Note: the PDK is modified. The flow below ran on IHP SG13G2 with a modified .lib file, in which the cells' delays, pin capacitances and power were randomly rescaled. The results are therefore not those of the original IHP SG13G2. The other PDK files (.lef, .gds, wire RC) are unchanged.

<file path="src/rtl/enc_gray_wptr.sv">
// Write-side pointer stage for an async FIFO: binary/Gray write pointer, read-pointer
// synchroniser with Gray-to-binary decode, registered full flag and fill level.
module enc_gray_wptr #(
    parameter int ADDR_W      = 9,
    parameter int PTR_W       = ADDR_W + 1,
    parameter int SYNC_STAGES = 2
) (
    input  logic              clk,
    input  logic              rst,
    input  logic              wr_req,
    input  logic [PTR_W-1:0]  rptr_gray_async,
    output logic              wr_en,
    output logic [ADDR_W-1:0] waddr,
    output logic [PTR_W-1:0]  wptr_bin,
    output logic [PTR_W-1:0]  wptr_gray,
    output logic              full,
    output logic [PTR_W-1:0]  wr_level
);

    // Stage 0 samples the foreign-domain bus; stage SYNC_STAGES-1 is the safe copy.
    logic [SYNC_STAGES-1:0][PTR_W-1:0] sync_q;
    logic [PTR_W-1:0]                  rsync_gray;
    logic [PTR_W-1:0]                  rbin;
    logic [PTR_W-1:0]                  bin_next;
    logic [PTR_W-1:0]                  gray_next;
    logic [PTR_W-1:0]                  full_match;

    always_ff @(posedge clk) begin
        if (rst) begin
            sync_q <= '0;
        end else begin
            sync_q[0] <= rptr_gray_async;
            for (int i = 1; i < SYNC_STAGES; i++) begin
                sync_q[i] <= sync_q[i-1];
            end
        end
    end

    assign rsync_gray = sync_q[SYNC_STAGES-1];

    // Each binary bit is the XOR of all Gray bits at and above it; flat form avoids a
    // ripple through a self-referencing vector.
    for (genvar i = 0; i < PTR_W; i++) begin : g_decode
        assign rbin[i] = ^rsync_gray[PTR_W-1:i];
    end

    assign wr_en     = wr_req & ~full;
    assign waddr     = wptr_bin[ADDR_W-1:0];
    assign bin_next  = wptr_bin + {{(PTR_W-1){1'b0}}, wr_en};
    assign gray_next = bin_next ^ (bin_next >> 1);

    // Write pointer exactly one depth ahead of the read pointer, expressed in Gray.
    assign full_match = {~rsync_gray[PTR_W-1:PTR_W-2], rsync_gray[PTR_W-3:0]};

    always_ff @(posedge clk) begin
        if (rst) begin
            wptr_bin  <= '0;
            wptr_gray <= '0;
            full      <= 1'b0;
            wr_level  <= '0;
        end else begin
            wptr_bin  <= bin_next;
            wptr_gray <= gray_next;
            full      <= (gray_next == full_match);
            wr_level  <= bin_next - rbin;
        end
    end

endmodule

</file>
<file path="config.mk">
export PLATFORM = ihp-sg13g2
export DESIGN_NAME = enc_gray_wptr
export DESIGN_NICKNAME = d
export VERILOG_FILES = /design/src/rtl/enc_gray_wptr.sv
export SDC_FILE = /design/constraint.sdc
export NUM_CORES = 1
export LEC_CHECK = 0
export BUFFER_PORTS_ARGS = -buffer_cell sg13g2_buf_2
export CAP_MARGIN = 5
export CORE_MARGIN = 22
export CORE_UTILIZATION = 54
export CTS_CLUSTER_DIAMETER = 40
export DETAILED_ROUTE_END_ITERATION = 7
export GPL_TIMING_DRIVEN = 0
export LIB_FILES = /design/modified/sg13g2_stdcell_typ_1p20V_25C.lib
export PLACE_DENSITY = 0.78
export SLEW_MARGIN = 40
export SYNTH_ARGS = -nofsm -noshare
export SYNTH_HDL_FRONTEND = slang
export SYNTH_SLANG_ARGS = --single-unit
</file>
<file path="constraint.sdc">
create_clock -name clk -period 5.4 [get_ports clk]
set_input_delay 0.54 -clock clk [delete_from_list [all_inputs] [get_ports clk]]
set_output_delay 0.54 -clock clk [all_outputs]
set_load 0.01 [all_outputs]
</file>
<file path="ihp-sg13g2_excerpts/config.mk">
# Some lines of ihp-sg13g2/config.mk
# A value set with ?= is a default, which the design's own settings replace.
export DONT_USE_CELLS += \
sg13g2_lgcp_1 \
sg13g2_sighold \
sg13g2_slgcp_1 \
sg13g2_dfrbp_2
export MIN_ROUTING_LAYER    ?= Metal2
export MAX_ROUTING_LAYER    ?= Metal5
</file>
<file path="ihp-sg13g2_excerpts/tech.lef">
# Some lines of ihp-sg13g2/lef/sg13g2_tech.lef
LAYER Metal1
  TYPE ROUTING ;
  DIRECTION HORIZONTAL ;
  PITCH 0.42 ;
  WIDTH 0.16 ;
END Metal1
LAYER Metal2
  TYPE ROUTING ;
  DIRECTION VERTICAL ;
  PITCH 0.48 ;
  WIDTH 0.20 ;
END Metal2
LAYER Metal3
  TYPE ROUTING ;
  DIRECTION HORIZONTAL ;
  PITCH 0.42 ;
  WIDTH 0.20 ;
END Metal3
LAYER Metal4
  TYPE ROUTING ;
  DIRECTION VERTICAL ;
  PITCH 0.48 ;
  WIDTH 0.20 ;
END Metal4
LAYER Metal5
  TYPE ROUTING ;
  DIRECTION HORIZONTAL ;
  PITCH 0.42 ;
  WIDTH 0.20 ;
END Metal5
# Some lines of ihp-sg13g2/lef/sg13g2_stdcell.lef
SITE CoreSite
  CLASS CORE ;
  SIZE 0.48 BY 3.78 ;
END CoreSite
</file>
<file path="ihp-sg13g2_excerpts/setRC.tcl">
# Some lines of ihp-sg13g2/setRC.tcl
# Resistance in kohm and capacitance in pF, per um of wire. Final timing uses extracted values instead.
set_layer_rc -layer Metal2 -resistance 2.53519E-03 -capacitance 1.69121E-04
set_layer_rc -layer Metal3 -resistance 1.54329E-03 -capacitance 1.82832E-04
set_layer_rc -layer Metal4 -resistance 6.31424E-04 -capacitance 1.66454E-04
set_layer_rc -layer Metal5 -resistance 6.84051E-04 -capacitance 8.57431E-05
set_wire_rc -signal -resistance 2.07259E-03 -capacitance 1.73072E-04
set_wire_rc -clock -resistance 2.48603E-03 -capacitance 1.44812E-04
</file>
<file path="ihp-sg13g2_excerpts/modified/cells.lib">
/* modified .lib (not the original values) */
/* An excerpt, not the whole library; the values are the modified ones that the flow read. It holds,
   for a selection of cell families, the type with the most total area after synthesis of run 1. It
   also covers part of the worst setup path after synthesis of run 1. Delay tables are given for
   some arcs of that path, cut to the rows and columns near its slews and loads. Of an arc's
   conditions, only those that set its delay on the path are kept. Further tables are examples, with
   their first few index points only. Everything else is left out. */
/* /design/modified/sg13g2_stdcell_typ_1p20V_25C.lib (modified) */
library (sg13g2_stdcell_typ_1p20V_25C) {
  delay_model : table_lookup;
  capacitive_load_unit (1,pf);
  leakage_power_unit : "1pW";
  time_unit : "1ns";
  voltage_unit : "1V";
  input_threshold_pct_fall : 50;
  input_threshold_pct_rise : 50;
  nom_voltage : 1.2;
  output_threshold_pct_fall : 50;
  output_threshold_pct_rise : 50;
  slew_lower_threshold_pct_fall : 20;
  slew_lower_threshold_pct_rise : 20;
  slew_upper_threshold_pct_fall : 80;
  slew_upper_threshold_pct_rise : 80;
  power_lut_template (POWER_7x7ds1) {
    variable_1 : input_transition_time;
    variable_2 : total_output_net_capacitance;
  }
  lu_table_template (TIMING_DELAY_7x7ds1) {
    variable_1 : input_net_transition;
    variable_2 : total_output_net_capacitance;
  }
  power_lut_template (passive_POWER_7x1ds1) {
    variable_1 : input_transition_time;
  }
  cell (sg13g2_a21oi_1) {
    area : 9.072;
    cell_leakage_power : 114.477;
    pin (Y) {
      direction : "output";
      function : "!((A1*A2)+B1)";
    }
    pin (A1) {
      direction : "input";
      capacitance : 0.00325503;
      rise_capacitance : 0.00322479;
      fall_capacitance : 0.00328527;
    }
    pin (A2) {
      direction : "input";
      capacitance : 0.00329345;
      rise_capacitance : 0.00334349;
      fall_capacitance : 0.00324341;
    }
    pin (B1) {
      direction : "input";
      capacitance : 0.00310855;
      rise_capacitance : 0.0031847;
      fall_capacitance : 0.00303241;
    }
  }
  cell (sg13g2_a221oi_1) {
    area : 14.5152;
    pin (Y) {
      direction : "output";
      function : "!((A1*A2)+(B1*B2)+C1)";
      timing () {
        related_pin : "A1";
        timing_sense : negative_unate;
        timing_type : combinational;
        when : "(A2 * B1 * !B2 * !C1)";
        cell_rise (TIMING_DELAY_7x7ds1) {
          index_1 ("0.0186, 0.0966, 0.174");
          index_2 ("0.001, 0.0234");
          values ( \
            "0.0982468, 0.282762", \
            "0.124326, 0.310776", \
            "0.142426, 0.331893" \
          );
        }
      }
    }
    pin (A1) {
      direction : "input";
      capacitance : 0.00320387;
      rise_capacitance : 0.00317655;
      fall_capacitance : 0.0032312;
    }
    pin (A2) {
      direction : "input";
      capacitance : 0.00324267;
      rise_capacitance : 0.00329482;
      fall_capacitance : 0.00319053;
    }
    pin (B1) {
      direction : "input";
      capacitance : 0.00315849;
      rise_capacitance : 0.00314951;
      fall_capacitance : 0.00316748;
    }
    pin (B2) {
      direction : "input";
      capacitance : 0.00326224;
      rise_capacitance : 0.00333207;
      fall_capacitance : 0.00319242;
    }
    pin (C1) {
      direction : "input";
      capacitance : 0.00308437;
      rise_capacitance : 0.00316804;
      fall_capacitance : 0.0030007;
    }
  }
  cell (sg13g2_and2_1) {
    area : 9.072;
    cell_leakage_power : 100.455;
    pin (X) {
      direction : "output";
      function : "(A*B)";
    }
    pin (A) {
      direction : "input";
      capacitance : 0.00320363;
      rise_capacitance : 0.00320591;
      fall_capacitance : 0.00320133;
    }
    pin (B) {
      direction : "input";
      capacitance : 0.00319551;
      rise_capacitance : 0.00326277;
      fall_capacitance : 0.00312825;
    }
  }
  cell (sg13g2_and4_1) {
    area : 14.5152;
    pin (X) {
      direction : "output";
      function : "(A*B*C*D)";
      timing () {
        related_pin : "C";
        timing_sense : positive_unate;
        timing_type : combinational;
        cell_rise (TIMING_DELAY_7x7ds1) {
          index_1 ("0.0186, 0.0966, 0.174");
          index_2 ("0.001, 0.0234");
          values ( \
            "0.210299, 0.339283", \
            "0.254177, 0.383608", \
            "0.28762, 0.41883" \
          );
        }
      }
    }
    pin (A) {
      direction : "input";
      capacitance : 0.00298591;
      rise_capacitance : 0.00296906;
      fall_capacitance : 0.00300276;
    }
    pin (B) {
      direction : "input";
      capacitance : 0.0031447;
      rise_capacitance : 0.00318813;
      fall_capacitance : 0.00310125;
    }
    pin (C) {
      direction : "input";
      capacitance : 0.0031389;
      rise_capacitance : 0.00319406;
      fall_capacitance : 0.00308374;
    }
    pin (D) {
      direction : "input";
      capacitance : 0.00314893;
      rise_capacitance : 0.00321599;
      fall_capacitance : 0.00308186;
    }
  }
  cell (sg13g2_buf_1) {
    area : 7.2576;
    cell_leakage_power : 71.7061;
    pin (X) {
      direction : "output";
      function : "A";
    }
    pin (A) {
      direction : "input";
      capacitance : 0.00269343;
      rise_capacitance : 0.00272835;
      fall_capacitance : 0.00265852;
    }
  }
  cell (sg13g2_buf_2) {
    area : 9.072;
    pin (X) {
      direction : "output";
      function : "A";
      timing () {
        related_pin : "A";
        timing_sense : positive_unate;
        timing_type : combinational;
        cell_fall (TIMING_DELAY_7x7ds1) {
          index_1 ("0.0966, 0.174, 0.3294");
          index_2 ("0.001, 0.0468");
          values ( \
            "0.13626, 0.224209", \
            "0.169655, 0.26027", \
            "0.216768, 0.314044" \
          );
        }
      }
    }
    pin (A) {
      direction : "input";
      capacitance : 0.00311692;
      rise_capacitance : 0.00316897;
      fall_capacitance : 0.00306487;
    }
  }
  cell (sg13g2_dfrbpq_1) {
    area : 48.9888;
    cell_leakage_power : 444.149;
    pin (Q) {
      direction : "output";
      function : "IQ";
      timing () {
        related_pin : "CLK";
        timing_sense : non_unate;
        timing_type : rising_edge;
        cell_rise (TIMING_DELAY_7x7ds1) {
          index_1 ("0.0186, 0.0966, 0.174");
          index_2 ("0.001, 0.0234, 0.039");
          values ( \
            "0.198516, 0.281376, 0.336387", \
            "0.246231, 0.329822, 0.38498", \
            "0.278831, 0.362268, 0.417412" \
          );
        }
      }
    }
    pin (CLK) {
      direction : "input";
      capacitance : 0.00393295;
      rise_capacitance : 0.00421648;
      fall_capacitance : 0.00360216;
      internal_power () {
        rise_power (passive_POWER_7x1ds1) {
          index_1 ("0.0186, 0.0966, 0.174");
          values ( \
            "0.0144713, 0.0139653, 0.0139998" \
          );
        }
      }
    }
    pin (D) {
      direction : "input";
      capacitance : 0.00201586;
      rise_capacitance : 0.00200153;
      fall_capacitance : 0.0020302;
    }
    pin (RESET_B) {
      direction : "input";
      capacitance : 0.00722306;
      rise_capacitance : 0.00723716;
      fall_capacitance : 0.0072113;
    }
    ff (IQ,IQN) {
      clear : "RESET_B'";
      clocked_on : "CLK";
      next_state : "D";
    }
  }
  cell (sg13g2_inv_1) {
    area : 5.4432;
    cell_leakage_power : 41.5821;
    pin (Y) {
      direction : "output";
      function : "!(A)";
    }
    pin (A) {
      direction : "input";
      capacitance : 0.00355564;
      rise_capacitance : 0.00361981;
      fall_capacitance : 0.00349148;
    }
  }
  cell (sg13g2_inv_2) {
    area : 7.2576;
    pin (Y) {
      direction : "output";
      function : "!(A)";
      timing () {
        related_pin : "A";
        timing_sense : negative_unate;
        timing_type : combinational;
        cell_rise (TIMING_DELAY_7x7ds1) {
          index_1 ("0.0966, 0.174, 0.3294");
          index_2 ("0.001, 0.0468, 0.078");
          values ( \
            "0.0427526, 0.160929, 0.218055", \
            "0.0524847, 0.203333, 0.267315", \
            "0.0641024, 0.26935, 0.349956" \
          );
        }
      }
    }
    pin (A) {
      direction : "input";
      capacitance : 0.00703685;
      rise_capacitance : 0.00716274;
      fall_capacitance : 0.00691095;
    }
  }
  cell (sg13g2_mux2_1) {
    area : 18.144;
    cell_leakage_power : 167.511;
    pin (X) {
      direction : "output";
      function : "(!S*A0)+(S*A1)";
      timing () {
        related_pin : "S";
        timing_sense : negative_unate;
        timing_type : combinational;
        when : "(A0 * !A1)";
        cell_fall (TIMING_DELAY_7x7ds1) {
          index_1 ("0.0966, 0.174, 0.3294, 0.6408");
          index_2 ("0.001, 0.0234");
          values ( \
            "0.232189, 0.321296", \
            "0.260909, 0.349857", \
            "0.302106, 0.39118", \
            "0.362363, 0.45147" \
          );
        }
      }
    }
    pin (A0) {
      direction : "input";
      capacitance : 0.00339227;
      rise_capacitance : 0.00344407;
      fall_capacitance : 0.00334046;
    }
    pin (A1) {
      direction : "input";
      capacitance : 0.00351922;
      rise_capacitance : 0.00357082;
      fall_capacitance : 0.00346763;
    }
    pin (S) {
      direction : "input";
      capacitance : 0.00616138;
      rise_capacitance : 0.00621784;
      fall_capacitance : 0.00610492;
    }
  }
  cell (sg13g2_nand2_1) {
    area : 7.2576;
    cell_leakage_power : 59.3093;
    pin (Y) {
      direction : "output";
      function : "!(A*B)";
    }
    pin (A) {
      direction : "input";
      capacitance : 0.00305909;
      rise_capacitance : 0.0031033;
      fall_capacitance : 0.00301487;
    }
    pin (B) {
      direction : "input";
      capacitance : 0.00315681;
      rise_capacitance : 0.00328179;
      fall_capacitance : 0.00303181;
    }
  }
  cell (sg13g2_nand3_1) {
    area : 9.072;
    pin (Y) {
      direction : "output";
      function : "!(A*B*C)";
      timing () {
        related_pin : "C";
        timing_sense : negative_unate;
        timing_type : combinational;
        cell_fall (TIMING_DELAY_7x7ds1) {
          index_1 ("0.0186, 0.0966");
          index_2 ("0.001, 0.0234");
          values ( \
            "0.0908702, 0.306096", \
            "0.1318, 0.355783" \
          );
        }
      }
    }
    pin (A) {
      direction : "input";
      capacitance : 0.00305256;
      rise_capacitance : 0.00309068;
      fall_capacitance : 0.00301443;
    }
    pin (B) {
      direction : "input";
      capacitance : 0.00319006;
      rise_capacitance : 0.0033018;
      fall_capacitance : 0.00307831;
    }
    pin (C) {
      direction : "input";
      capacitance : 0.00315792;
      rise_capacitance : 0.00328627;
      fall_capacitance : 0.00302958;
    }
  }
  cell (sg13g2_nor2_1) {
    area : 7.2576;
    cell_leakage_power : 58.8757;
    pin (Y) {
      direction : "output";
      function : "!(A+B)";
      internal_power () {
        related_pin : "B";
        rise_power (POWER_7x7ds1) {
          index_1 ("0.0186, 0.0966");
          index_2 ("0.001, 0.0234");
          values ( \
            "0.0023832, 0.00282896", \
            "0.0022942, 0.00255872" \
          );
        }
      }
    }
    pin (A) {
      direction : "input";
      capacitance : 0.00398329;
      rise_capacitance : 0.00394596;
      fall_capacitance : 0.00402063;
    }
    pin (B) {
      direction : "input";
      capacitance : 0.00382397;
      rise_capacitance : 0.00392053;
      fall_capacitance : 0.0037274;
    }
  }
  cell (sg13g2_nor3_1) {
    area : 9.072;
    pin (Y) {
      direction : "output";
      function : "!(A+B+C)";
      timing () {
        related_pin : "A";
        timing_sense : negative_unate;
        timing_type : combinational;
        cell_fall (TIMING_DELAY_7x7ds1) {
          index_1 ("0.174, 0.3294");
          index_2 ("0.001, 0.0234");
          values ( \
            "0.0829053, 0.17311", \
            "0.110042, 0.23186" \
          );
        }
      }
    }
    pin (A) {
      direction : "input";
      capacitance : 0.00394438;
      rise_capacitance : 0.00389087;
      fall_capacitance : 0.00399788;
    }
    pin (B) {
      direction : "input";
      capacitance : 0.00395916;
      rise_capacitance : 0.00394657;
      fall_capacitance : 0.00397176;
    }
    pin (C) {
      direction : "input";
      capacitance : 0.00379738;
      rise_capacitance : 0.0038988;
      fall_capacitance : 0.00369596;
    }
  }
  cell (sg13g2_o21ai_1) {
    area : 9.072;
    cell_leakage_power : 101.312;
    pin (Y) {
      direction : "output";
      function : "!((A1+A2)*B1)";
      timing () {
        related_pin : "B1";
        timing_sense : negative_unate;
        timing_type : combinational;
        when : "(!A1 * A2)";
        cell_rise (TIMING_DELAY_7x7ds1) {
          index_1 ("0.0186, 0.0966");
          index_2 ("0.001, 0.0234");
          values ( \
            "0.0351231, 0.139176", \
            "0.0669893, 0.197323" \
          );
        }
      }
    }
    pin (A1) {
      direction : "input";
      capacitance : 0.00431558;
      rise_capacitance : 0.00443415;
      fall_capacitance : 0.00419702;
    }
    pin (A2) {
      direction : "input";
      capacitance : 0.00427597;
      rise_capacitance : 0.00451525;
      fall_capacitance : 0.00403668;
    }
    pin (B1) {
      direction : "input";
      capacitance : 0.00410833;
      rise_capacitance : 0.00422351;
      fall_capacitance : 0.00399314;
    }
  }
  cell (sg13g2_or3_1) {
    area : 12.7008;
    cell_leakage_power : 138.992;
    pin (X) {
      direction : "output";
      function : "(A+B+C)";
      timing () {
        related_pin : "A";
        timing_sense : positive_unate;
        timing_type : combinational;
        cell_rise (TIMING_DELAY_7x7ds1) {
          index_1 ("0.0186, 0.0966");
          index_2 ("0.001, 0.0234, 0.039");
          values ( \
            "0.107809, 0.220769, 0.293765", \
            "0.176088, 0.289707, 0.362635" \
          );
        }
      }
    }
    pin (A) {
      direction : "input";
      capacitance : 0.00306119;
      rise_capacitance : 0.00307368;
      fall_capacitance : 0.00304872;
    }
    pin (B) {
      direction : "input";
      capacitance : 0.0029826;
      rise_capacitance : 0.00302597;
      fall_capacitance : 0.00293924;
    }
    pin (C) {
      direction : "input";
      capacitance : 0.00283563;
      rise_capacitance : 0.00294928;
      fall_capacitance : 0.002722;
    }
  }
  cell (sg13g2_tiehi) {
    area : 7.2576;
    cell_leakage_power : 52.8402;
    pin (L_HI) {
      direction : "output";
      function : "1";
    }
  }
  cell (sg13g2_xnor2_1) {
    area : 14.5152;
    cell_leakage_power : 136.337;
    pin (Y) {
      direction : "output";
      function : "!(A^B)";
      timing () {
        related_pin : "B";
        timing_sense : non_unate;
        timing_type : combinational;
        cell_rise (TIMING_DELAY_7x7ds1) {
          index_1 ("0.0186, 0.0966");
          index_2 ("0.001, 0.0234, 0.039");
          values ( \
            "0.0744812, 0.284732, 0.426968", \
            "0.119194, 0.341632, 0.484327" \
          );
        }
      }
      internal_power () {
        related_pin : "B";
        rise_power (POWER_7x7ds1) {
          index_1 ("0.0186, 0.0966, 0.174");
          index_2 ("0.001, 0.0234, 0.039");
          values ( \
            "0.0124888, 0.0124369, 0.0121536", \
            "0.0119594, 0.0122069, 0.0121468", \
            "0.0119682, 0.0122288, 0.0121425" \
          );
        }
      }
    }
    pin (A) {
      direction : "input";
      capacitance : 0.0062964;
      rise_capacitance : 0.00633358;
      fall_capacitance : 0.00625923;
    }
    pin (B) {
      direction : "input";
      capacitance : 0.00569891;
      rise_capacitance : 0.00572276;
      fall_capacitance : 0.00567505;
    }
  }
}
</file>
Results with the modified .lib:
# --- Use of the excerpt's cells after synthesis of run 1 ---
synth_cell_usage:
  columns: ["cell_type", "n", "total_area_um2"]
  rows:
  - ["dfrbpq_1", 50, 2449.4]
  - ["xnor2_1", 36, 522.5]
  - ["nor2_1", 39, 283.0]
  - ["a21oi_1", 22, 199.6]
  - ["o21ai_1", 22, 199.6]
  - ["a221oi_1", 11, 159.7]
  - ["nand2_1", 22, 159.7]
  - ["nand3_1", 13, 117.9]
  - ["buf_1", 16, 116.1]
  - ["mux2_1", 6, 108.9]
  - ["inv_1", 12, 65.3]
  - ["nor3_1", 7, 63.5]
  - ["and2_1", 6, 54.4]
  - ["buf_2", 4, 36.3]
  - ["or3_1", 2, 25.4]
  - ["and4_1", 1, 14.5]
  - ["inv_2", 1, 7.3]
  - ["tiehi", 1, 7.3]
  - ["types not in the excerpt (17)", 74, 908.8]
  - ["all cells", 345, 5499.3]

# --- Cell delays on the worst setup path before layout of run 1 ---
# Ideal clock, no wire load.
synth_launch:
  path_type: "in2reg"
  port_arrival_ns: 0.5400
synth_path_arcs:
  columns: ["cell_type", "pins", "edge_in_out", "input_transition_ns", "output_load_pF", "cell_delay_ns"]
  rows:
  - ["nand2b_2", "B->Y", "rise->fall", 0.0000, 0.0161, 0.0864]
  - ["inv_2", "A->Y", "fall->rise", 0.0997, 0.0398, 0.1444]
  - ["and4_1", "C->X", "rise->rise", 0.1235, 0.0046, 0.2866]
  - ["buf_4", "A->X", "rise->rise", 0.0728, 0.0265, 0.1692]
  - ["nand3_1", "C->Y", "rise->fall", 0.0632, 0.0031, 0.1346]
  - ["buf_2", "A->X", "fall->fall", 0.1296, 0.0275, 0.2021]
  - ["xnor2_1", "B->Y", "fall->rise", 0.0794, 0.0111, 0.2082]
  - ["nand2_1", "B->Y", "rise->fall", 0.2030, 0.0040, 0.1504]
  - ["o21ai_1", "B1->Y", "fall->rise", 0.0923, 0.0155, 0.1487]
  - ["nor3_1", "A->Y", "rise->fall", 0.2846, 0.0137, 0.1663]
  - ["nor4_2", "A->Y", "fall->rise", 0.1154, 0.0327, 0.3550]
  - ["mux2_1", "S->X", "rise->fall", 0.3562, 0.0032, 0.3162]
  - ["a221oi_1", "A1->Y", "fall->rise", 0.0530, 0.0062, 0.1529]
  - ["mux2_1", "S->X", "rise->fall", 0.1382, 0.0020, 0.2517]
synth_path_end:
  arrival_ns: 3.3126
  required_ns: 5.2391
  path_slack_ns: 1.9265

Results with the modified .lib:
==> flow_metrics.env, run 1 <==
export IMPL_syn_instance_count=345
export IMPL_cts_setup_buffers=0
export IMPL_diodes=0
export IMPL_hold_violations=0
export IMPL_cts_tree="done"
export IMPL_htree_levels=3
export IMPL_synth_warnings=1
export IMPL_tap_cells=0
export IMPL_antenna_left=0
export IMPL_path_max_fanout=8
export IMPL_hold_class="flop to flop"
export IMPL_fin_crit_sh_pct=73.32
export IMPL_finalPower_w=0.001100
export IMPL_drive_gt1_share_pct=18.45
export IMPL_syn_area_per_cell_um2=15.94
export IMPL_drt_iter0_drc=183
export IMPL_grt_max_degree=9
export IMPL_worstPathRequired_ns=5.63
export IMPL_path_clk_slew_ns=0.08
export IMPL_dp_cells=462
export IMPL_cts_resized=0
export IMPL_place_detailed_hpwl_um=7770
export IMPL_critPathArrivalTime_ns=4.19
export IMPL_wirelength_um=9626
export IMPL_vias=2550
export IMPL_coreArea_mm2=0.009907
export IMPL_r2r_slack_ns=1.44
export IMPL_wl_per_cell_um=20.18
export IMPL_antenna_found_initial=0
export IMPL_fp_dieW_um=144.9
export IMPL_numPortBuffers=52
export IMPL_place_ws_ns=1.227
export IMPL_final_cells=477
export IMPL_insertion_delay_ns=0.37
export IMPL_hold_buffers=0
export IMPL_rsz0062_at_grt="no"
export IMPL_die_h_um=144.9
export IMPL_hold_ws_ns=0.3400
export IMPL_cts_sinks=50
export IMPL_drt_pass1_iterations=4
export IMPL_grt_pass1_wl_um=15690
export IMPL_grt_use_total_pct=6.437
export IMPL_setup_viol_count_final=0
export IMPL_clock_path_buffers=2
export IMPL_critPathLaunchType="flop"
export IMPL_areaGrowthSynthToFinish_pct=21.12
export IMPL_p_switching_w=0.0001758
export IMPL_ys_types=35
export IMPL_outcome="complete, no violations"
export IMPL_maxCapViolCount=0
export IMPL_io_pins=54
export IMPL_rows=26
export IMPL_die_area_mm2=0.02100
export IMPL_ys_ff_latch=50
export IMPL_drc_errors=0
export IMPL_synth_area_mm2=0.005499
export IMPL_worstMarginPinSlew_ns=0.5264
export IMPL_start_util_pct=55.51
export IMPL_via_per_inst=5.346
export IMPL_peakVddDrop_mv=2.417
export IMPL_slew_viol_final=0
export IMPL_fin_setup_tns_ns=0
export IMPL_p_leak_nw=203.5
export IMPL_p_sw_share_pct=15.98
export IMPL_p_per_area_mw_per_mm2=165.1
export IMPL_fanout_violations=0
export IMPL_fin_crit_ns=3.959
export IMPL_path_class="flop to flop"
export IMPL_gp_congestion=0.5060
export IMPL_skew_ns=0.004151
export IMPL_most_common_layout_cells="56 x buf_2, 50 x dfrbpq_1, 50 x tiehi, 39 x nor2_1, 36 x xnor2_1"
export IMPL_seqPwrFrac_pct=62.4
export IMPL_crit_path_end_kind="flop"
export IMPL_synth_seq_area_share_pct=44.54
export IMPL_clockPowerShare_pct=24.8
export IMPL_grt_pass1_vias=2589
export IMPL_share_comb_of_total_power_pct=12.8
export IMPL_internal_power_w=0.0009238
export IMPL_slew_limit_headroom_pct=79.01
export IMPL_fmax_mhz=252.6
export IMPL_fin_ws_ns=1.441
export IMPL_final_net_count=486
export IMPL_final_common_cell="buf_2"
export IMPL_cts_buffers=9
export IMPL_grt_overflow=0
export IMPL_cts_root_buffer="buf_4"
==> layout make-up <==
cell class | count | area (um2)
plain buffers | 27 | 281.2
fillers | 513 | 3246
multi-input cells | 254 | 2689
repair buffers | 68 | 587.9
inverters | 13 | 72.58
tie cells | 50 | 362.9
flip-flops and latches | 50 | 2449
clock buffers | 15 | 217.7
==> final timing paths <==
| kind | start | end | cells past startpoint |
|---|---|---|---|
| worst min-delay path | sync_q[4] | rsync_gray[4] | 1 |
| worst max-delay path | wptr_bin[1] | wr_level[8] | 15 |
| worst min register to register | sync_q[4] | rsync_gray[4] | 1 |
| worst max register to register | wptr_bin[1] | wr_level[8] | 15 |
==> cell families after synthesis <==
| logic type | count (synthesis) | share of synthesized area, % |
|---|---|---|
| AOI/OAI and AO/OA | 64 | 12.07 |
| xor gates and xnor gates | 47 | 12.41 |
| buffers and inverters | 40 | 6.434 |
| DFF | 50 | 44.54 |
| muxes | 6 | 1.980 |
| other | 1 | 0.1320 |
| and+or+nand+nor | 137 | 22.44 |
==> cell usage after synthesis <==
cell type   n  area share, %
a21o_1      4           0.92
a21oi_1    22            3.6
a221oi_1   11            2.9
a22oi_1     5           0.99
and2_1      6           0.99
and3_1      2           0.46
and4_1      1           0.26
buf_1      16            2.1
buf_2       4           0.66
buf_4       4            1.1
buf_8       3            1.3
dfrbpq_1   50             45
inv_1      12            1.2
inv_2       1           0.13
mux2_1      6            2.0
nand2_1    22            2.9
nand2_2     2           0.40
nand2b_1    1           0.16
nand2b_2    1           0.26
nand3_1    13            2.1
nand4_1     2           0.40
nor2_1     39            5.1
nor2b_1    29            4.8
nor3_1      7            1.2
nor3_2      1           0.30
nor4_1      2           0.40
nor4_2      4            1.6
o21ai_1    22            3.6
or2_1       1           0.16
or2_2       1           0.20
or3_1       2           0.46
or4_1       1           0.26
tiehi       1           0.13
xnor2_1    36            9.5
xor2_1     11            2.9
==> metal layers <==
layer / GRT usage (%) / routed length, um
Metal2: 16.44 / 5295
Metal3: 10.08 / 4064
Metal4: 0 / 261
Metal5: 0 / 5
==> state kept, by name (all words and copies together), names as in the netlist <==
register and flops:
full 1, wr_level 10, wptr_bin 10, rsync_gray 10, wptr_gray 9, sync_q 10
==> stage by stage <==
stage | cell area [um2] | utilization [%]
final | 6661 | 67.23
after global routing | 6661 | 67.23
after CTS | 6661 | 67.23
after detailed placement | 6443 | 65.04
after global placement | 6327 | 63.86
after floorplan | 5855 | -
==> worst max-delay path, cell delays in order, from the launching register on <==
cell,delay (ns)
dfrbpq_1,0.28
buf_2,0.14
buf_1,0.23
and2_1,0.28
and4_1,0.30
buf_4,0.19
nand3_1,0.16
buf_2,0.22
xnor2_1,0.25
nand2_1,0.17
o21ai_1,0.18
nor3_1,0.20
nor4_2,0.46
mux2_1,0.35
a221oi_1,0.16
mux2_1,0.26
==> power by group through the flow <==
stage / sequential, W / combinational [W] / clock, W
2_1_floorplan: 0.000703 / 0.0000971 / 0
3_3_place_gp: 0.000701 / 0.000134 / 0
3_5_place_dp: 0.000701 / 0.000140 / 0
4_1_cts: 0.000686 / 0.000140 / 0.000280
5_1_grt: 0.000686 / 0.000152 / 0.000292
6_report: 0.000686 / 0.000141 / 0.000273
No activity file was read; power rests on OpenSTA's default activity.
==> run 2: changes to the inputs <==
clock period = 3.9 ns   (was 5.4 ns; I/O delays follow)
Results with the modified .lib:
==> flow_metrics.env, run 2 (synthesis results as in run 1) <==
export IMPL_drive_gt1_share_pct=19.29
export IMPL_via_per_inst=5.280
export IMPL_cts_tree="done"
export IMPL_most_common_layout_cells="60 x buf_2, 50 x dfrbpq_1, 50 x tiehi, 39 x nor2_1, 36 x xnor2_1"
export IMPL_htree_levels=3
export IMPL_worstSetupStartpoint="wptr_bin[1]"
export IMPL_die_area_mm2=0.02100
export IMPL_worstPathRequired_ns=4.13
export IMPL_vias=2545
export IMPL_path_delay_family="simple AND/OR/NAND/NOR gates"
export IMPL_rows=26
export IMPL_final_cell_area_mm2=0.006706
export IMPL_critPathMostFrequentCell="buf_2"
export IMPL_drt_pass1_iterations=4
export IMPL_fanout_violations=0
export IMPL_p_per_area_mw_per_mm2=227.5
export IMPL_hold_ws_ns=0.2022
export IMPL_tap_cells=0
export IMPL_crit_buf_inv=5
export IMPL_grt_overflow=0
export IMPL_reg2reg_from="wptr_bin[1]"
export IMPL_grt_use_total_pct=6.470
export IMPL_critPathArrivalTime_ns=3.86
export IMPL_final_common_cell="buf_2"
export IMPL_placed_area_mm2=0.006443
export IMPL_slew_viol_final=0
export IMPL_critPathSlowestCell="nor4_2"
export IMPL_crit_chain="buf_2 -> buf_2 -> and2_2 -> and4_1 -> buf_4 -> nand3_1 -> buf_2 -> xnor2_1 -> nand2_1 -> o21ai_1 -> nor3_1 -> nor4_2 -> buf_2 -> o21ai_1 -> a221oi_1 -> mux2_1"
export IMPL_crit_path_end_kind="flop"
export IMPL_areaGrowthSynthToFinish_pct=21.94
export IMPL_finalPower_w=0.001526
export IMPL_fill_cells=511
export IMPL_setup_viol_count_final=0
export IMPL_worstHoldStart="rptr_gray_async[6]"
export IMPL_fp_dieW_um=144.9
export IMPL_path_max_fanout=8
export IMPL_final_net_count=491
export IMPL_slew_limit_headroom_pct=79.20
export IMPL_final_cells=482
export IMPL_path_clk_slew_ns=0.08
export IMPL_drt_iter0_drc=175
export IMPL_cts_sinks=50
export IMPL_fin_crit_sh_pct=93.10
export IMPL_hold_class="input pin to flop"
export IMPL_numPortBuffers=52
export IMPL_start_util_pct=55.51
export IMPL_io_pins=54
export IMPL_wl_per_cell_um=20.09
export IMPL_die_h_um=144.9
export IMPL_fin_crit_ns=3.631
export IMPL_cts_buffers=9
export IMPL_insertion_delay_ns=0.37
export IMPL_gp_congestion=0.5060
export IMPL_outcome="complete, no violations"
export IMPL_grt_pass1_wl_um=15780
export IMPL_cts_root_buffer="buf_4"
export IMPL_drc_errors=0
export IMPL_clock_path_buffers=2
export IMPL_hold_violations=0
export IMPL_p_leak_nw=201.5
export IMPL_antenna_found_initial=0
export IMPL_worstMarginPinSlew_ns=0.5215
export IMPL_skew_ns=0.004263
export IMPL_coreArea_mm2=0.009907
export IMPL_hold_buffers=0
export IMPL_critPathLaunchType="flop"
export IMPL_grt_max_degree=9
export IMPL_maxCapViolCount=0
export IMPL_place_detailed_hpwl_um=7770
export IMPL_wirelength_um=9683
export IMPL_fmax_mhz=275.4
export IMPL_grt_pass1_vias=2610
export IMPL_dp_cells=462
export IMPL_peakVddDrop_mv=3.246
export IMPL_rsz0062_at_grt="no"
export IMPL_critPathMaxStageDelay_ns=0.29
export IMPL_antenna_left=0
export IMPL_path_class="flop to flop"
export IMPL_diodes=0
==> run 2: path summary, 6_finish.rpt <==
check / slack (ns) / endpoint / depth (start not counted)
max: 0.27 / wr_level[8] / 16
min: 0.20 / sync_q[6] / 2
max reg2reg: 0.27 / wr_level[8] / 16
min reg2reg: 0.34 / rsync_gray[5] / 1
==> run 2: report_power, final <==
group | internal, W | switching (W) | total [W]
logic | 0.000101 | 0.0000966 | 0.000198
clock network | 0.000239 | 0.000138 | 0.000377
registers | 0.000942 | 0.00000860 | 0.000951
total | 0.00128 | 0.000243 | 0.00153
==> run 2: layout make-up <==
cell class	instances	area (um2)	area share, %
Inverter	13	72.58	1.082
Buffer	27	281.2	4.194
Timing Repair Buffer	73	631.4	9.416
Sequential cell	50	2449	36.53
Tie cell	50	362.9	5.411
Clock buffer	15	217.7	3.247
Multi-Input combinational cell	254	2691	40.12
==> run 2: stage by stage <==
step / TNS, ns / utilization (%) / setup slack, ns
global placement: 0 / 63.86 / 0.1016
floorplan: 0 / - / 0.5607
CTS: 0 / 67.47 / 0.1880
detailed placement: -0.1234 / 65.04 / -0.1234
global route: 0 / 67.69 / 0.003024
finish: 0 / 67.69 / 0.2689
==> run 2: metal layers <==
metal | track usage (%) | share of wire, % | routed length [um] | vias up
Metal3 | 10.15 | 42 | 4047 | 48
Metal5 | 0 | 0.052 | 5 | -
Metal2 | 16.51 | 55 | 5370 | 1079
Metal1 | - | - | - | 1416
Metal4 | 0 | 2.7 | 261 | 2
==> run 2: what timing repair did <==
action / 4_1_cts / 5_1_grt
endpoints found under the setup margin: 1 / 3
pin swaps: 1 / 7
gates resized for setup: 0 / 4
setup buffers: 3 / 2
==> run 3: changes to the inputs <==
RECOVER_POWER = 50   (was not set)
SETUP_SLACK_MARGIN = 0.02   (was not set)
Results with the modified .lib:
==> flow_metrics.env, run 3 (synthesis results as in run 1) <==
export IMPL_outcome="complete, no violations"
export IMPL_worstMarginPinSlew_ns=0.5287
export IMPL_worstPathRequired_ns=4.13
export IMPL_internal_power_w=0.001272
export IMPL_antenna_found_initial=0
export IMPL_skew_ns=0.004937
export IMPL_final_cells=482
export IMPL_grt_max_degree=9
export IMPL_cts_buffers=9
export IMPL_path_class="flop to flop"
export IMPL_cts_root_buffer="buf_4"
export IMPL_hold_end="sync_q[6]"
export IMPL_p_switching_w=0.0002429
export IMPL_path_clk_slew_ns=0.08
export IMPL_r2r_end="wr_level[8]"
export IMPL_fp_dieW_um=144.9
export IMPL_critPathArrivalTime_ns=3.85
export IMPL_tap_cells=0
export IMPL_dp_cells=462
export IMPL_hold_violations=0
export IMPL_gp_congestion=0.5060
export IMPL_wirelength_um=9636
export IMPL_final_net_count=491
export IMPL_cts_sinks=50
export IMPL_p_per_area_mw_per_mm2=228.8
export IMPL_die_h_um=144.9
export IMPL_clock_path_buffers=2
export IMPL_crit_chain="buf_2 -> buf_2 -> and2_2 -> and4_1 -> buf_4 -> nand3_1 -> buf_2 -> xnor2_1 -> nand2_1 -> o21ai_1 -> o21ai_1 -> nor4_2 -> buf_2 -> o21ai_1 -> a221oi_1 -> mux2_1"
export IMPL_critPathSlowestCell="and4_1"
export IMPL_worstSetupStartpoint="wptr_bin[1]"
export IMPL_numPortBuffers=52
export IMPL_crit_buf_inv=5
export IMPL_io_pins=54
export IMPL_reg2reg_from="wptr_bin[1]"
export IMPL_drt_pass1_iterations=4
export IMPL_fanout_violations=0
export IMPL_most_common_layout_cells="72 x buf_1, 50 x dfrbpq_1, 50 x tiehi, 39 x nor2_1, 36 x xnor2_1"
export IMPL_drt_iter0_drc=176
export IMPL_path_delay_family="simple AND/OR/NAND/NOR gates"
export IMPL_place_detailed_hpwl_um=7770
export IMPL_slew_limit_headroom_pct=78.91
export IMPL_hold_class="input pin to flop"
export IMPL_grt_overflow=0
export IMPL_rr_worst_depth=16
export IMPL_cp_depth=16
export IMPL_dr_wl_metal4_um=277
export IMPL_finalPower_w=0.001515
export IMPL_final_cell_area_mm2=0.006623
export IMPL_grt_pass1_vias=2610
export IMPL_insertion_delay_ns=0.37
export IMPL_rsz0062_at_grt="no"
export IMPL_grt_pass1_wl_um=15780
export IMPL_seqPwrFrac_pct=62.7
export IMPL_cts_tree="done"
export IMPL_fmax_mhz=276.4
export IMPL_p_leak_nw=199.7
export IMPL_share_comb_of_total_power_pct=12.4
export IMPL_antenna_left=0
export IMPL_setup_viol_count_final=0
export IMPL_fin_crit_sh_pct=92.78
export IMPL_vias=2556
export IMPL_htree_levels=3
export IMPL_maxCapViolCount=0
export IMPL_start_util_pct=55.51
export IMPL_critPathMostFrequentCell="buf_2"
export IMPL_r2r_slack_ns=0.28
export IMPL_wl_per_cell_um=19.99
export IMPL_clockPowerShare_pct=24.9
export IMPL_via_per_inst=5.303
export IMPL_wl_metal2_um=5290
export IMPL_worstHoldStart="rptr_gray_async[6]"
export IMPL_final_core_util_pct=66.85
export IMPL_placed_area_mm2=0.006443
export IMPL_path_max_fanout=8
export IMPL_drive_gt1_share_pct=11.41
export IMPL_wl_metal3_um=4068
export IMPL_drc_errors=0
export IMPL_peakVddDrop_mv=3.244
export IMPL_fin_crit_ns=3.618
export IMPL_crit_path_end_kind="flop"
export IMPL_grt_use_total_pct=6.470
export IMPL_critPathMaxStageDelay_ns=0.28
export IMPL_hold_path_depth=2
export IMPL_die_area_mm2=0.02100
export IMPL_final_common_cell="buf_1"
export IMPL_diodes=0
export IMPL_slew_viol_final=0
export IMPL_p_sw_share_pct=16.03
export IMPL_rows=26
export IMPL_areaGrowthSynthToFinish_pct=20.42
export IMPL_coreArea_mm2=0.009907
export IMPL_critPathLaunchType="flop"
-- run 3: cell count changes in the layout (fill, tap and decap cells not counted) --
cell,delta
buf_8,-1
nor3_1,-1
buf_1,+39
buf_4,-1
buf_2,-37
nor3_2,+1
-- run 3: what timing repair did --
item	4_1_cts	5_1_grt
setup endpoints to repair	1	3
hold buffers	0	0
resized for setup	0	5
setup buffers	3	2
pin swaps	1	7
-- run 3: layout make-up --
cell class	count	area, um2
fillers	540	3284
multi-input cells	254	2698
flip-flops and latches	50	2449
repair buffers	73	564.3
tie cells	50	362.9
plain buffers	27	257.6
clock buffers	15	217.7
inverters	13	72.58
-- run 3: power groups by stage --
stage                     registers [W]  clock network (W)  logic [W]
after global routing           0.000949           0.000404   0.000206
after CTS                      0.000950           0.000387   0.000196
after global placement         0.000970                  0   0.000185
after floorplan                0.000974                  0   0.000134
final                          0.000950           0.000377   0.000188
after detailed placement       0.000971                  0   0.000193
-- run 3: layer usage --
layer / GRT usage (%) / part of all wire, % / up-vias
Metal5: 0 / 0 / -
Metal4: 0 / 2.9 / 0
Metal3: 10.15 / 42 / 51
Metal2: 16.51 / 55 / 1088
Metal1: - / - / 1417
-- run 3: worst max path at each step --
stage | slack, ns | endpoint
2_1_floorplan | 0.56 | wr_level[8]
3_3_place_gp | 0.10 | wr_level[8]
3_5_place_dp | -0.12 | wr_level[8]
4_1_cts | 0.19 | wr_level[8]
5_1_grt | 0.02 | wr_level[8]
6_report | 0.28 | wr_level[8]
-- run 3: per-stage QoR --
stage | setup TNS, ns | hold slack, ns | worst slack, ns
after global routing | 0 | 0.1632 | 0.02493
final | 0 | 0.2033 | 0.2818
after detailed placement | -0.1234 | 0.3132 | -0.1234
after global placement | 0 | 0.3107 | 0.1016
after floorplan | 0 | 0.3094 | 0.5607
after CTS | 0 | 0.1820 | 0.1880
